[config.mk]
export PLATFORM = ihp-sg13g2
export DESIGN_NAME = tri_pwm_dac_flat
export DESIGN_NICKNAME = d
export VERILOG_FILES = /design/src/rtl/tri_pwm_dac_pkg.sv /design/src/rtl/tri_pwm_dac_if.sv /design/src/rtl/tri_sample_sync.sv /design/src/rtl/tri_pwm_dac.sv /design/src/flat_wrapper.sv
export SDC_FILE = /design/constraint.sdc
export NUM_CORES = 1
export LEC_CHECK = 0
export ABC_AREA = 1
export BUFFER_PORTS_ARGS = -buffer_cell sg13g2_buf_2
export CORE_MARGIN = 18
export CORE_UTILIZATION = 40
export DETAILED_ROUTE_END_ITERATION = 7
export GPL_ROUTABILITY_DRIVEN = 0
export GPL_TIMING_DRIVEN = 0
export SYNTH_ARGS = -nofsm -noshare
export SYNTH_HDL_FRONTEND = slang
export SYNTH_SLANG_ARGS = --single-unit
[constraint.sdc]
create_clock -name CLK -period 3.32 [get_ports CLK]
set_input_delay 0.664 -clock CLK [delete_from_list [all_inputs] [get_ports CLK]]
set_output_delay 0.664 -clock CLK [all_outputs]
set_load 0.01 [all_outputs]
[src/rtl/tri_pwm_dac_pkg.sv]
// Shared widths and constants for the triangle-channel PWM DAC slice.
package tri_pwm_dac_pkg;

  localparam int unsigned SAMPLE_W   = 4;
  localparam int unsigned VOL_W      = 4;
  localparam int unsigned DIN_W      = 4;
  // Level width is the full product width, so 15*15 never overflows.
  localparam int unsigned PWM_W      = SAMPLE_W + VOL_W;
  localparam int unsigned PWM_PERIOD = 1 << PWM_W;

endpackage

[src/rtl/tri_pwm_dac_if.sv]
// Sample/register/PWM signal bundle between the generator side and the DAC.
interface tri_pwm_dac_if;
  import tri_pwm_dac_pkg::*;

  logic [SAMPLE_W-1:0] SAMPLE;
  logic [DIN_W-1:0]    DIN;
  logic                VSEL;
  logic                ENABLE;
  logic                PWM_OUT;
  logic                PERIOD_STB;
  logic [PWM_W-1:0]    LEVEL;

  modport master (
    output SAMPLE, DIN, VSEL, ENABLE,
    input  PWM_OUT, PERIOD_STB, LEVEL
  );

  modport slave (
    input  SAMPLE, DIN, VSEL, ENABLE,
    output PWM_OUT, PERIOD_STB, LEVEL
  );

endinterface

[src/rtl/tri_sample_sync.sv]
// Brings an asynchronous, possibly glitching waveform code into the clk domain
// and only accepts a code once it has been seen on two consecutive cycles.
module tri_sample_sync
  import tri_pwm_dac_pkg::*;
#(
  parameter int unsigned W = SAMPLE_W
) (
  input  logic         clk,
  input  logic         rst,
  input  logic [W-1:0] sampleIn,
  output logic [W-1:0] sampleQ
);

  logic [W-1:0] s1;
  logic [W-1:0] s2;
  logic [W-1:0] s3;

  // Three-stage shift; s3 only serves as the stability reference for s2.
  always_ff @(posedge clk or posedge rst) begin
    if (rst) begin
      s1 <= '0;
      s2 <= '0;
      s3 <= '0;
    end else begin
      s1 <= sampleIn;
      s2 <= s1;
      s3 <= s2;
    end
  end

  // Capture only codes that held for two synchronized cycles (rejects 1-cycle glitches).
  always_ff @(posedge clk or posedge rst) begin
    if (rst) begin
      sampleQ <= '0;
    end else if (s2 == s3) begin
      sampleQ <= s2;
    end
  end

endmodule

[src/rtl/tri_pwm_dac.sv]
// Volume-scaled PWM output stage for the triangle channel.
module tri_pwm_dac
  import tri_pwm_dac_pkg::*;
(
  input  logic          CLK,
  input  logic          RST,
  tri_pwm_dac_if.slave  bus
);

  logic [SAMPLE_W-1:0] sampleQ;
  logic [VOL_W-1:0]    volQ;
  logic [PWM_W-1:0]    prodQ;
  logic [PWM_W-1:0]    levelQ;
  logic [PWM_W-1:0]    cnt;
  logic [PWM_W-1:0]    levelNext;
  logic                periodStart;
  logic                pwmOut;
  logic                periodStb;

  tri_sample_sync #(
    .W (SAMPLE_W)
  ) uSync (
    .clk      (CLK),
    .rst      (RST),
    .sampleIn (bus.SAMPLE),
    .sampleQ  (sampleQ)
  );

  // Volume register written from the shared nibble bus.
  always_ff @(posedge CLK or posedge RST) begin
    if (RST) begin
      volQ <= '0;
    end else if (bus.VSEL) begin
      volQ <= bus.DIN[VOL_W-1:0];
    end
  end

  // Registered unsigned scale; uses the volume value from before any same-cycle load.
  always_ff @(posedge CLK or posedge RST) begin
    if (RST) begin
      prodQ <= '0;
    end else begin
      prodQ <= PWM_W'(sampleQ) * PWM_W'(volQ);
    end
  end

  // Period boundary: the level loads here, and the first output bit already uses it.
  always_comb begin
    periodStart = bus.ENABLE && (cnt == '0);
    levelNext   = levelQ;
    if (periodStart) begin
      levelNext = prodQ;
    end
  end

  // Free-running period counter, parked at zero while disabled.
  always_ff @(posedge CLK or posedge RST) begin
    if (RST) begin
      cnt <= '0;
    end else if (!bus.ENABLE) begin
      cnt <= '0;
    end else begin
      cnt <= cnt + PWM_W'(1);
    end
  end

  // Duty level only changes at a period boundary; holds while disabled.
  always_ff @(posedge CLK or posedge RST) begin
    if (RST) begin
      levelQ <= '0;
    end else begin
      levelQ <= levelNext;
    end
  end

  // Registered comparator output and period strobe, aligned with each other.
  always_ff @(posedge CLK or posedge RST) begin
    if (RST) begin
      pwmOut    <= 1'b0;
      periodStb <= 1'b0;
    end else begin
      pwmOut    <= bus.ENABLE && (cnt < levelNext);
      periodStb <= periodStart;
    end
  end

  assign bus.PWM_OUT    = pwmOut;
  assign bus.PERIOD_STB = periodStb;
  assign bus.LEVEL      = levelQ;

endmodule

[src/flat_wrapper.sv]
// flat-port wrapper written by rule: the top's interface ports become plain ports
module tri_pwm_dac_flat import tri_pwm_dac_pkg::*;
  (CLK, RST, bus_SAMPLE, bus_DIN, bus_VSEL, bus_ENABLE, bus_PWM_OUT, bus_PERIOD_STB, bus_LEVEL);
  tri_pwm_dac_if bus_i ();
  input  logic CLK;
  input  logic RST;
  input wire logic [$bits(bus_i.SAMPLE)-1:0] bus_SAMPLE;
  input wire logic [$bits(bus_i.DIN)-1:0] bus_DIN;
  input wire logic [$bits(bus_i.VSEL)-1:0] bus_VSEL;
  input wire logic [$bits(bus_i.ENABLE)-1:0] bus_ENABLE;
  output wire logic [$bits(bus_i.PWM_OUT)-1:0] bus_PWM_OUT;
  output wire logic [$bits(bus_i.PERIOD_STB)-1:0] bus_PERIOD_STB;
  output wire logic [$bits(bus_i.LEVEL)-1:0] bus_LEVEL;
  assign bus_i.SAMPLE = bus_SAMPLE;
  assign bus_i.DIN = bus_DIN;
  assign bus_i.VSEL = bus_VSEL;
  assign bus_i.ENABLE = bus_ENABLE;
  assign bus_PWM_OUT = bus_i.PWM_OUT;
  assign bus_PERIOD_STB = bus_i.PERIOD_STB;
  assign bus_LEVEL = bus_i.LEVEL;
  tri_pwm_dac u_core (.CLK(CLK), .RST(RST), .bus(bus_i));
endmodule
======== After elaboration in Yosys (flattened, before gate mapping) ========
Index checks and enable logic that the tools add are counted.
storage, ports and cells
  input bits .............................. 12
  logic and storage cells ................. 19
  bits in registers ....................... 46
cells by class
  equal/unequal tests ..................... 1
  mux-type cells .......................... 2
  magnitude comparators ................... 1
  add/subtract/negate cells ............... 1
  reduce and logical (&&, ||, !) cells .... 3
  multiply operators ...................... 1
operators by type and width
  cell                 number
  $mux 8               2
  $add 8x1->8 const B  1
  $logic_not 8->1      1
  $lt 8x8->1           1
  $mul 4x4->8          1
  $eq 4x4->1           1
  $logic_and 1x1->1    2

======== Longest topological paths before layout ========
Gate-level depths: netlist (run 1).
  depth after elaboration ................. 5
  depth in mapped cells ................... 15

======== Modules after synthesis ========
Synthesis (run 1) repeated with hierarchy kept, for this count alone.
second synthesis, totals
  cell total of the unflattened synthesis .. 239
  area, all modules ....................... 3998.7 um^2
modules (own cells, without submodules)
  module           seq. area each (um^2)  cells each  area an instance (um^2)  times used
  tri_pwm_dac      1469.7                 196         2957.3                   1
  tri_sample_sync  783.8                  43          1041.5                   1

======== Worst setup path after synthesis (run 1) ========
No wires, ideal clock.
  path type ............................... input -> register
  from .................................... in bus_ENABLE
  to ...................................... reg u_core.pwmOut (netlist: u_core.bus.PWM_OUT)
  path buffers ............................ 1
  setup time .............................. 123 ps
  setup slack ............................. 1682 ps
  data arrival time ....................... 1515 ps
  required time ........................... 3197 ps
  stages .................................. 12
  path through ............................ inv_1 > nor3_1 > nand2_2 > buf_4 > o21ai_1 > inv_1 > a22oi_1 > nand2_1 > nand2_1 > nand2_1 > nand2_1 > a21oi_1
between the ends
  word-level cells in the longest chain between the ends .. 4
RTL lines
  element                  RTL line            text
  start, declared          flat_wrapper.sv:10  input wire logic [$bits(bus_i.ENABLE)-1:0] bus_ENABLE;
  $logic_and 1x1->1        tri_pwm_dac.sv:49   periodStart = bus.ENABLE && (cnt == '0);
  $mux 8                   tri_pwm_dac.sv:51   if (periodStart) begin
  net u_core.levelNext[3]  tri_pwm_dac.sv:15   logic [PWM_W-1:0] levelNext;
  $lt 8x8->1               tri_pwm_dac.sv:82   pwmOut <= bus.ENABLE && (cnt < levelNext);
  $logic_and 1x1->1        tri_pwm_dac.sv:82
  end signal, assigned     tri_pwm_dac.sv:82
  end, declared            tri_pwm_dac.sv:17   logic pwmOut;
The timed path passes the listed nets, and every way through them passes these cells.
A chain may end at the register's enable or synchronous reset.

======== Worst setup path after layout (run 1) ========
Ends and elaborated chain as after synthesis.

==> results of run 1 <==
[cells by family (layout without fill, tap and decap cells)]
kind of cell              count (synthesis)  in the layout
AOI/OAI and AO/OA                        23             23
DFF                                      46             46
xor gates and xnor gates                 19             19
muxes                                     9              9
and+or+nand+nor                          90             90
buffers and inverters                    33             75
[path summary, 6_finish.rpt]
path / startpoint / endpoint / cells past startpoint
max in group asynchronous: RST / u_core.uSync.s1[3]$_DFF_PP0_ / 5
min in group asynchronous: RST / u_core.volQ[3]$_DFFE_PP0P_ / 3
hold / removal: u_core.uSync.s1[0]$_DFF_PP0_ / u_core.uSync.s2[0]$_DFF_PP0_ / 0
hold reg to reg: u_core.uSync.s1[0]$_DFF_PP0_ / u_core.uSync.s2[0]$_DFF_PP0_ / 0
setup reg to reg: u_core.cnt[6]$_DFF_PP0_ / u_core.bus.PWM_OUT$_DFF_PP0_ / 14
setup / recovery: bus_ENABLE / u_core.bus.PWM_OUT$_DFF_PP0_ / 15
[worst max-delay path, stage by stage]
cell,delay [ns]
buf_2,0.06
inv_1,0.04
buf_1,0.14
nor3_1,0.13
nand2_2,0.13
buf_4,0.11
buf_1,0.15
o21ai_1,0.14
inv_1,0.06
a22oi_1,0.08
nand2_1,0.07
nand2_1,0.04
nand2_1,0.05
nand2_1,0.04
a21oi_1,0.05
[flip-flops by register name, indices dropped and copies added (netlist names)]
register               flops
u_core.bus.LEVEL           8
u_core.uSync.s3            4
u_core.uSync.sampleQ       4
u_core.volQ                4
u_core.bus.PWM_OUT         1
u_core.bus.PERIOD_STB      1
u_core.uSync.s2            4
u_core.uSync.s1            4
u_core.cnt                 8
u_core.prodQ               8
[power groups by stage]
stage	Sequential [uW]	Combinational (uW)	Clock, uW
after floorplan	937	232	0
after global placement	944	296	0
after detailed placement	944	305	0
after CTS	935	306	223
after global routing	944	341	241
final	933	302	216
[cells in the mapped netlist]
cell type	instances
nand2b_1	6
inv_2	1
xnor2_1	5
nor2_1	19
nor4_1	1
mux2_1	9
nand2_2	10
nand3_1	8
inv_1	31
buf_4	1
and2_1	1
a22oi_1	6
nor3_1	9
a21oi_1	3
nor2b_1	4
a21oi_2	3
xor2_1	14
o21ai_1	11
nand4_1	1
nand2_1	31
dfrbpq_1	46
[through the flow]
| step | cells | utilization (%) | setup WS, ns | hold WS [ns] |
|---|---|---|---|---|
| after CTS | 262 | 46.16 | 1.465 | 0.1983 |
| final | 262 | 46.16 | 1.466 | 0.1969 |
| after global placement | 241 | 43.84 | 1.316 | 0.1837 |
| after global routing | 262 | 46.16 | 1.315 | 0.2066 |
| after detailed placement | 251 | 44.63 | 1.220 | 0.1862 |
| after floorplan | 220 | - | 1.645 | 0.1836 |
[area by class of cell]
| type | instances | area [sq um] |
|---|---|---|
| Timing Repair Buffer | 31 | 263.1 |
| Inverter | 32 | 176.0 |
| Clock buffer | 9 | 130.6 |
| Buffer | 1 | 14.52 |
| Clock inverter | 2 | 10.89 |
| Multi-Input combinational cell | 141 | 1422 |
| Sequential cell | 46 | 2253 |
| Fill cell | 551 | 4982 |
[layer usage]
layer	vias to the layer above	global-route usage [%]
Metal1	824	-
Metal2	601	11.16
Metal3	8	6.571
Metal4	0	0
Metal5	-	0
==> impl_metrics.py, run 1 <==
metrics = {
    "pwr": {
        "p_switching_uw": 317.3,
        "ir_drop_v": 0.003159,
        "p_sw_share_pct": 21.87,
        "power.density_mw_per_mm2": 339.7,
        "seqPwrFrac_pct": 64.3,
        "power.leakage_uw": 0.3296,
        "power_uw": 1451,
        "internal_power_uw": 1133,
        "clockPowerShare_pct": 14.9,
        "pwr-share-comb_pct": 20.8,
    },
    "synthesis": {
        "ys_types": 21,
        "synth_xor_area_share_pct": 7.133,
        "synth_fp_nets": 232,
        "synth_comb_area_leader": "simple AND/OR/NAND/NOR gates",
        "ys_seq_area_share_pct": 58.29,
        "synth_top_area_share_pct": 58.29,
        "yosys.area_share.simple_pct": 19.33,
        "syn-instance-count": 220,
        "ys_warn_count": 1,
        "netlist_area_sq_mm": 0.003866,
        "synth_compound_area_share_pct": 6.095,
        "ys_top_cells_by_area": "dfrbpq_1 58%, nand2_1 5.8%, xor2_1 5.3%",
        "synthMuxAreaShare_pct": 4.224,
        "synth_seq_cells": 46,
        "avgSynthCellArea_sq_um": 17.57,
        "yosys.area.top_type": "dfrbpq_1",
    },
    "detailed_routing": {
        "highest_layer": "Metal4",
        "drc": 0,
        "firstDrtPassIters": 4,
        "drt-metal2-wl_um": 2880,
        "dr_total_vias": 1433,
        "drtIter0Drc": 64,
        "post_drt_wl_per_cell_um": 19.18,
        "avgViaCountPerCell": 5.469,
        "wl_metal4_um": 24,
        "postRouteAntennaNets": 0,
        "wl_metal3_um": 2119,
        "wl_um": 5024,
    },
    "global_routing": {
        "grt_pass1_wl_um": 8438,
        "grtUsageTotal_pct": 4.295,
        "grt_pass1_vias": 1462,
        "grt_overflow": 0,
        "grt_max_degree": 9,
        "antenna_found_initial": 0,
    },
    "timing": {
        "finalHoldViolations": 0,
        "finalMaxSlewViolations": 0,
        "fmax_ghz": 0.5394,
        "fin_crit_ns": 1.854,
        "relSlewSlack_pct": 81.34,
        "rsz0062_at_grt": "no",
        "setup_viol": 0,
        "fin_tns_setup_ns": 0,
        "drv_fanout": 0,
        "finalCritPeriodShare_pct": 55.84,
        "fin_skew_ns": 0.004586,
        "worst_pin_slew_ns": 0.4679,
    },
    "cells_and_area": {
        "layout_common_cells": "46 x dfrbpq_1, 33 x inv_1, 31 x nand2_1, 21 x buf_2, 19 x nor2_1",
        "drive_gt1_share_pct": 17.18,
        "final_area_sq_mm": 0.004271,
        "final_net_count": 274,
        "final_common_cell": "dfrbpq_1",
        "antenna_cells": 0,
        "area_delta_synth_final_pct": 10.46,
    },
    "placed_design": {
        "numPortBuffers": 21,
        "place_hpwl_um": 3982,
        "dpl_cell_area_sq_mm": 0.004130,
    },
    "clocking": {
        "clock-sinks": 46,
        "clk_latency_ns": 0.23,
        "cts-root-buf": "buf_4",
        "postCtsHoldBufs": 0,
        "clock_path_buffers": 2,
        "cts.clk_slew.worst_paths_ns": 0.04,
        "h-tree-depth": 3,
        "numCtsBuffers": 9,
        "ctsResizeCount": 0,
        "cts_tree": "built",
        "cts_setup_buffers": 0,
    },
    "floorplan": {
        "core_sq_mm": 0.009253,
        "initial_core_util_pct": 41.78,
        "io_pins": 22,
        "nWellTaps": 0,
        "dieArea_sq_mm": 0.01804,
        "num_rows": 25,
        "die_height_um": 134.3,
        "die_w_um": 134.3,
    },
    "critical_path": {
        "critical_path_required_ns": 3.43,
        "r2r_slack_ns": 1.81,
        "path_max_fanout": 8,
        "crit_arrival_ns": 1.97,
        "cp-start-kind": "input pin",
        "critical_path_class": "in -> reg",
        "endpoint_kind": "flip-flop",
    },
    "job": {
        "drv_cap": 0,
    },
    "status": {
        "outcome": "completed",
    },
    "worst_hold_path": {
        "hp-class": "reg -> reg",
    },
}
(Power assumes the default switching activity.)
==> run 2, diff against run 1 <==
- ABC_AREA: 1 -> 0
- clock period: 3.32 -> 1.7 ns (I/O delays scaled with it)
==> run 2 against run 1 <==
Against the previous run: wire length grew 32%; sequential cell count unchanged; non-clock buffer count increased by 14; clock power grew 96%; combinational power rose to 2.7 times the previous value; area after synthesis increased by 13%; sequential share of layout area is 6.1 points lower; clock-buffer cell count stayed put; global-route usage up 0.70 points; critical path depth fell by 7; hold slack worse by 0.00093 ns; first-iteration DRC count grew 19%.
==> impl_metrics.py, run 2 <==
metrics = {
    "synthesis": {
        "avgSynthCellArea_sq_um": 18.06,
        "ys_types": 30,
        "synth_top_area_share_pct": 51.77,
        "ys_warn_count": 1,
        "ys_seq_area_share_pct": 51.77,
        "synth_seq_cells": 46,
        "yosys.area.top_type": "dfrbpq_1",
        "ys_top_cells_by_area": "dfrbpq_1 52%, xnor2_1 5.0%, mux2_1 4.6%",
        "synth_fp_nets": 253,
        "synthTopCellsByCount": "46 x dfrbpq_1, 20 x nand2_1, 15 x inv_1, 15 x xnor2_1",
        "syn-instance-count": 241,
        "netlist_area_sq_mm": 0.004353,
        "synth.most_common_cell": "dfrbpq_1",
        "ys.flop_type": "dfrbpq_1",
    },
    "pwr": {
        "ir_drop_v": 0.009486,
        "power_uw": 3065,
        "power.density_mw_per_mm2": 635.4,
        "power.leakage_uw": 0.3837,
    },
    "cells_and_area": {
        "area_delta_synth_final_pct": 10.84,
        "antenna_cells": 0,
        "post-route-util_pct": 45.59,
        "layout_common_cells": "46 x dfrbpq_1, 25 x buf_2, 20 x buf_1, 19 x nand2_1, 17 x inv_1",
        "drive_gt1_share_pct": 16.21,
        "final_common_cell": "dfrbpq_1",
        "final_net_count": 302,
        "stdcell_count": 290,
        "final_area_sq_mm": 0.004824,
    },
    "clocking": {
        "cts_setup_buffers": 0,
        "numCtsBuffers": 9,
        "clk_latency_ns": 0.23,
        "cts.clk_slew.worst_paths_ns": 0.05,
        "cts_tree": "built",
        "postCtsHoldBufs": 0,
        "clock_path_buffers": 2,
        "h-tree-depth": 3,
        "cts-root-buf": "buf_4",
        "clock-sinks": 46,
    },
    "floorplan": {
        "initial_core_util_pct": 41.14,
        "dieArea_sq_mm": 0.01969,
        "nWellTaps": 0,
        "die_w_um": 140.3,
        "io_pins": 22,
        "core_sq_mm": 0.01058,
        "die_height_um": 140.3,
        "num_rows": 27,
    },
    "detailed_routing": {
        "drtIter0Drc": 76,
        "postRouteAntennaNets": 0,
        "wl_um": 6649,
        "drc": 0,
        "avgViaCountPerCell": 6.283,
        "firstDrtPassIters": 5,
        "dr_total_vias": 1822,
        "post_drt_wl_per_cell_um": 22.93,
    },
    "critical_path": {
        "rr_endpoint": "u_core.bus.PWM_OUT$_DFF_PP0_",
        "critical_path_required_ns": 1.79,
        "path_max_fanout": 8,
        "cp-start-kind": "flip-flop",
        "reg2reg_depth": 8,
        "critical_path_class": "reg -> reg",
        "crit_chain": "or4_1, nor4_2, buf_8, buf_2, nor3_1, nor4_2, o21ai_1, a221oi_1",
        "startpoint": "u_core.cnt[1]$_DFF_PP0_",
        "crit_slowest_cell": "or4_1",
        "crit_path_max_incr_delay_ns": 0.25,
        "timing.rr.start": "u_core.cnt[1]$_DFF_PP0_",
        "crit_arrival_ns": 1.65,
        "endpoint_kind": "flip-flop",
        "crit_end": "u_core.bus.PWM_OUT$_DFF_PP0_",
        "r2r_slack_ns": 0.14,
        "path_common_cell": "nor4_2",
    },
    "timing": {
        "worst_pin_slew_ns": 0.4952,
        "fin_skew_ns": 0.004917,
        "drv_fanout": 0,
        "finalMaxSlewViolations": 0,
        "fin_ws_ns": 0.1402,
        "finalHoldViolations": 0,
        "fmax_ghz": 0.6411,
        "rsz0062_at_grt": "no",
        "finalCritPeriodShare_pct": 91.76,
        "setup_viol": 0,
        "fin_crit_ns": 1.560,
        "relSlewSlack_pct": 80.25,
    },
    "job": {
        "drv_cap": 0,
    },
    "global_routing": {
        "grtUsageTotal_pct": 4.993,
        "grt_pass1_vias": 1859,
        "grt_pass1_wl_um": 11040,
        "antenna_found_initial": 0,
        "grt_overflow": 0,
        "grt_max_degree": 9,
    },
    "placed_design": {
        "numPortBuffers": 21,
        "preCtsSetupSlack_ns": -0.04872,
        "place_hpwl_um": 5188,
        "dpl_cell_area_sq_mm": 0.004667,
        "numPlacedInstances": 279,
    },
    "worst_hold_path": {
        "hp-class": "reg -> reg",
    },
    "status": {
        "outcome": "completed",
    },
}
[run 2: changes by cell type in the layout (fill, tap and decap cells not counted), moves of 8 or more]
cell	delta
inv_1	-16
buf_1	+10
xnor2_1	+10
nand2_2	-9
nand2_1	-12
xor2_1	-8
mux2_2	+8
[run 2: how the worst min path moves through the flow]
stage                                            start                            to  slack [ns]  depth (start not counted)
after CTS                                bus_SAMPLE[2]  u_core.uSync.s1[2]$_DFF_PP0_        0.18                          1
after detailed placement  u_core.uSync.s1[1]$_DFF_PP0_  u_core.uSync.s2[1]$_DFF_PP0_        0.18                          0
final                     u_core.uSync.s1[1]$_DFF_PP0_  u_core.uSync.s2[1]$_DFF_PP0_        0.20                          0
after global routing                     bus_SAMPLE[1]  u_core.uSync.s1[1]$_DFF_PP0_        0.16                          1
after floorplan           u_core.uSync.s1[0]$_DFF_PP0_  u_core.uSync.s2[0]$_DFF_PP0_        0.18                          0
after global placement    u_core.uSync.s1[0]$_DFF_PP0_  u_core.uSync.s2[0]$_DFF_PP0_        0.18                          0
[run 2: cell type report]
| type | count | area, sq um |
|---|---|---|
| buffer | 8 | 79.83 |
| clock buffer | 9 | 130.6 |
| clock inverter | 2 | 10.89 |
| fill | 626 | 5757 |
| inverter | 15 | 81.65 |
| multi-input combinational | 172 | 1952 |
| sequential | 46 | 2253 |
| timing repair buffer | 38 | 315.7 |
[run 2: layer usage]
| layer | wire, um | global-route usage [%] |
|---|---|---|
| Metal3 | 2822 | 7.532 |
| Metal4 | 247 | 0 |
| Metal2 | 3576 | 13.13 |
| Metal5 | 3 | 0 |
[run 2: power by group]
part	internal [uW]	switching, uW
Combinational	417	401
Sequential	1730	92.3
Clock	198	225
Total	2350	718
[run 2: kinds of logic (layout without fill, tap and decap cells)]
| kind of cell | after synthesis | after routing | synth area share [%] |
|---|---|---|---|
| xor+xnor | 21 | 21 | 7.003 |
| flops | 46 | 46 | 51.77 |
| mux | 19 | 19 | 8.254 |
| compound gates | 39 | 39 | 9.332 |
| buf+inv | 23 | 72 | 3.710 |
| simple gates | 93 | 93 | 19.93 |
[run 2: through the flow]
stage | hold slack, ns | setup TNS [ns]
detailed placement | 0.1842 | -0.04872
CTS | 0.1846 | 0
finish | 0.1960 | 0
floorplan | 0.1836 | 0
global placement | 0.1841 | 0
global route | 0.1617 | 0
[run 2: worst max-delay path: cells and delay by family (launching register included)]
| kind | cells | cell delay [ns] |
|---|---|---|
| flops | 1 | 0.24 |
| simple gates | 4 | 0.67 |
| compound gates | 2 | 0.25 |
| buf+inv | 2 | 0.26 |
[run 2: timing repair]
action                     4_1_cts  5_1_grt
gates resized for setup          1        2
setup endpoints to repair        1        3
hold endpoints to repair         0        0
pin swaps                        0        2
==> run 3, diff against run 2 <==
- CORE_MARGIN: 18 -> 20
- CTS_BUF_LIST: default -> sg13g2_buf_2 sg13g2_buf_4 sg13g2_buf_8
- clock period: 1.7 -> 1.3 ns (I/O delays scaled with it)
==> run 3 against run 2 <==
Against the previous run: the flow now finishes with violations (setup timing); clock power rose by 37%; critical path depth did not move; register-to-register slack got worse by 0.15 ns; wire length rose by 14%; critical endpoint is now u_core.prodQ[6]$_DFF_PP0_.
==> impl_metrics.py, run 3 (synthesized netlist as in run 2, its figures left out) <==
metrics = {
    "status": {
        "outcome": "finished with violations",
        "failed_checks": "setup timing",
    },
    "timing": {
        "fin_crit_ns": 1.314,
        "fmax_ghz": 0.7610,
        "finalMaxSlewViolations": 0,
        "fin_skew_ns": 0.007391,
        "setup_viol": 2,
        "fin_ws_ns": -0.01401,
        "rsz0062_at_grt": "yes",
        "finalHoldViolations": 0,
        "fin_hold_ws_ns": 0.1086,
        "relSlewSlack_pct": 79.42,
        "finalCritPeriodShare_pct": 101.1,
        "drv_fanout": 0,
        "worst_pin_slew_ns": 0.5160,
    },
    "clocking": {
        "cts.clk_slew.worst_paths_ns": 0.05,
        "postCtsHoldBufs": 0,
        "cts-root-buf": "buf_4",
        "cts_tree": "built",
        "clk_latency_ns": 0.24,
        "numCtsBuffers": 9,
        "h-tree-depth": 3,
        "clock-sinks": 46,
        "clock_path_buffers": 2,
    },
    "pwr": {
        "power.density_mw_per_mm2": 819.3,
        "ir_drop_v": 0.01164,
        "power.leakage_uw": 0.3387,
    },
    "global_routing": {
        "antenna_found_initial": 0,
        "grt_max_degree": 9,
        "grt_pass1_vias": 1925,
        "grt_pass1_wl_um": 11920,
        "grt_overflow": 0,
        "grtUsageTotal_pct": 5.031,
    },
    "cells_and_area": {
        "area_delta_synth_final_pct": 22.51,
        "stdcell_count": 319,
        "nFillCells": 562,
        "regArea_sq_mm": 0.002272,
        "layout_common_cells": "36 x dfrbpq_1, 34 x buf_1, 28 x buf_2, 16 x nand2_1, 16 x inv_1",
        "drive_gt1_share_pct": 26.65,
        "final_area_sq_mm": 0.005333,
        "final_net_count": 331,
        "multi_input_area_sq_mm": 0.002025,
        "final_common_cell": "dfrbpq_1",
        "antenna_cells": 0,
    },
    "floorplan": {
        "io_pins": 22,
        "initial_core_util_pct": 42.72,
        "dieArea_sq_mm": 0.02083,
        "die_height_um": 144.3,
        "nWellTaps": 0,
        "core_sq_mm": 0.01019,
        "die_w_um": 144.3,
        "num_rows": 26,
    },
    "detailed_routing": {
        "postRouteAntennaNets": 0,
        "wl_um": 7585,
        "dr_total_vias": 1976,
        "drtIter0Drc": 87,
        "drc": 0,
        "avgViaCountPerCell": 6.194,
        "firstDrtPassIters": 4,
        "post_drt_wl_per_cell_um": 23.78,
    },
    "placed_design": {
        "place_hpwl_um": 5065,
        "numPlacedInstances": 279,
        "numPortBuffers": 21,
        "dpl_cell_area_sq_mm": 0.004667,
        "preCtsSetupSlack_ns": -0.4509,
    },
    "critical_path": {
        "crit_arrival_ns": 1.43,
        "cp-start-kind": "flip-flop",
        "critical_path_class": "reg -> reg",
        "endpoint_kind": "flip-flop",
        "critical_path_required_ns": 1.42,
        "path_max_fanout": 4,
        "r2r_slack_ns": -0.01,
    },
    "worst_hold_path": {
        "hp-class": "in -> reg",
    },
    "job": {
        "drv_cap": 0,
    },
}
[run 3: path summary, 6_finish.rpt]
check | startpoint | to | cells past startpoint
max reg2reg | u_core.volQ[3]$_DFFE_PP0P_ | u_core.prodQ[6]$_DFF_PP0_ | 8
min reg2reg | u_core.uSync.s1[0]$_DFF_PP0_ | u_core.uSync.s2[0]$_DFF_PP0_ | 0
max in group asynchronous | RST | u_core.uSync.s2[1]$_DFF_PP0_ | 6
max | u_core.volQ[3]$_DFFE_PP0P_ | u_core.prodQ[6]$_DFF_PP0_ | 8
min | bus_SAMPLE[1] | u_core.uSync.s1[1]$_DFF_PP0_ | 1
min in group asynchronous | RST | u_core.volQ[2]$_DFFE_PP0P_ | 3
[run 3: repair_timing]
action | 4_1_cts | 5_1_grt
setup endpoints to repair | 11 | 8
setup buffers | 20 | 14
pin swaps | 14 | 24
resized for setup | 39 | 22
[run 3: metal layers]
metal / wire length, um / part of all wire (%) / GRT usage, % / vias up
Metal2: 4193 / 55 / 12.98 / 882
Metal3: 3159 / 42 / 7.613 / 60
Metal1: - / - / - / 1034
Metal5: 0 / 0 / 0 / -
Metal4: 232 / 3.1 / 0.2192 / 0
[run 3: layout make-up]
type,instances,area share [%]
Multi-Input combinational cell,172,37.97
Sequential cell,46,42.60
Inverter,15,1.565
Timing Repair Buffer,68,12.93
Buffer,7,2.280
Clock buffer,9,2.450
Clock inverter,2,0.2042
[run 3: power by group]
group	total [uW]	internal, uW	switching (uW)
combinational	1390	754	634
clock	578	259	319
sequential	2400	2280	124
total	4370	3290	1080
[run 3: critical path, cell delays in order (launching register included)]
cell      delay, ns
dfrbpq_2       0.20
buf_4          0.10
nand2_2        0.06
xor2_1         0.15
xnor2_1        0.18
buf_2          0.13
mux2_1         0.15
nand4_1        0.07
and4_1         0.15
[run 3: stage by stage]
step | utilization (%) | setup TNS [ns] | total power [uW]
6_report | 52.33 | -0.02511 | 4369
3_3_place_gp | 44.59 | -15.30 | 3412
5_1_grt | 52.33 | -0.3427 | 4575
3_5_place_dp | 45.80 | -1.799 | 3471
4_1_cts | 50.27 | -0.1335 | 4233
2_1_floorplan | - | 0 | 3172
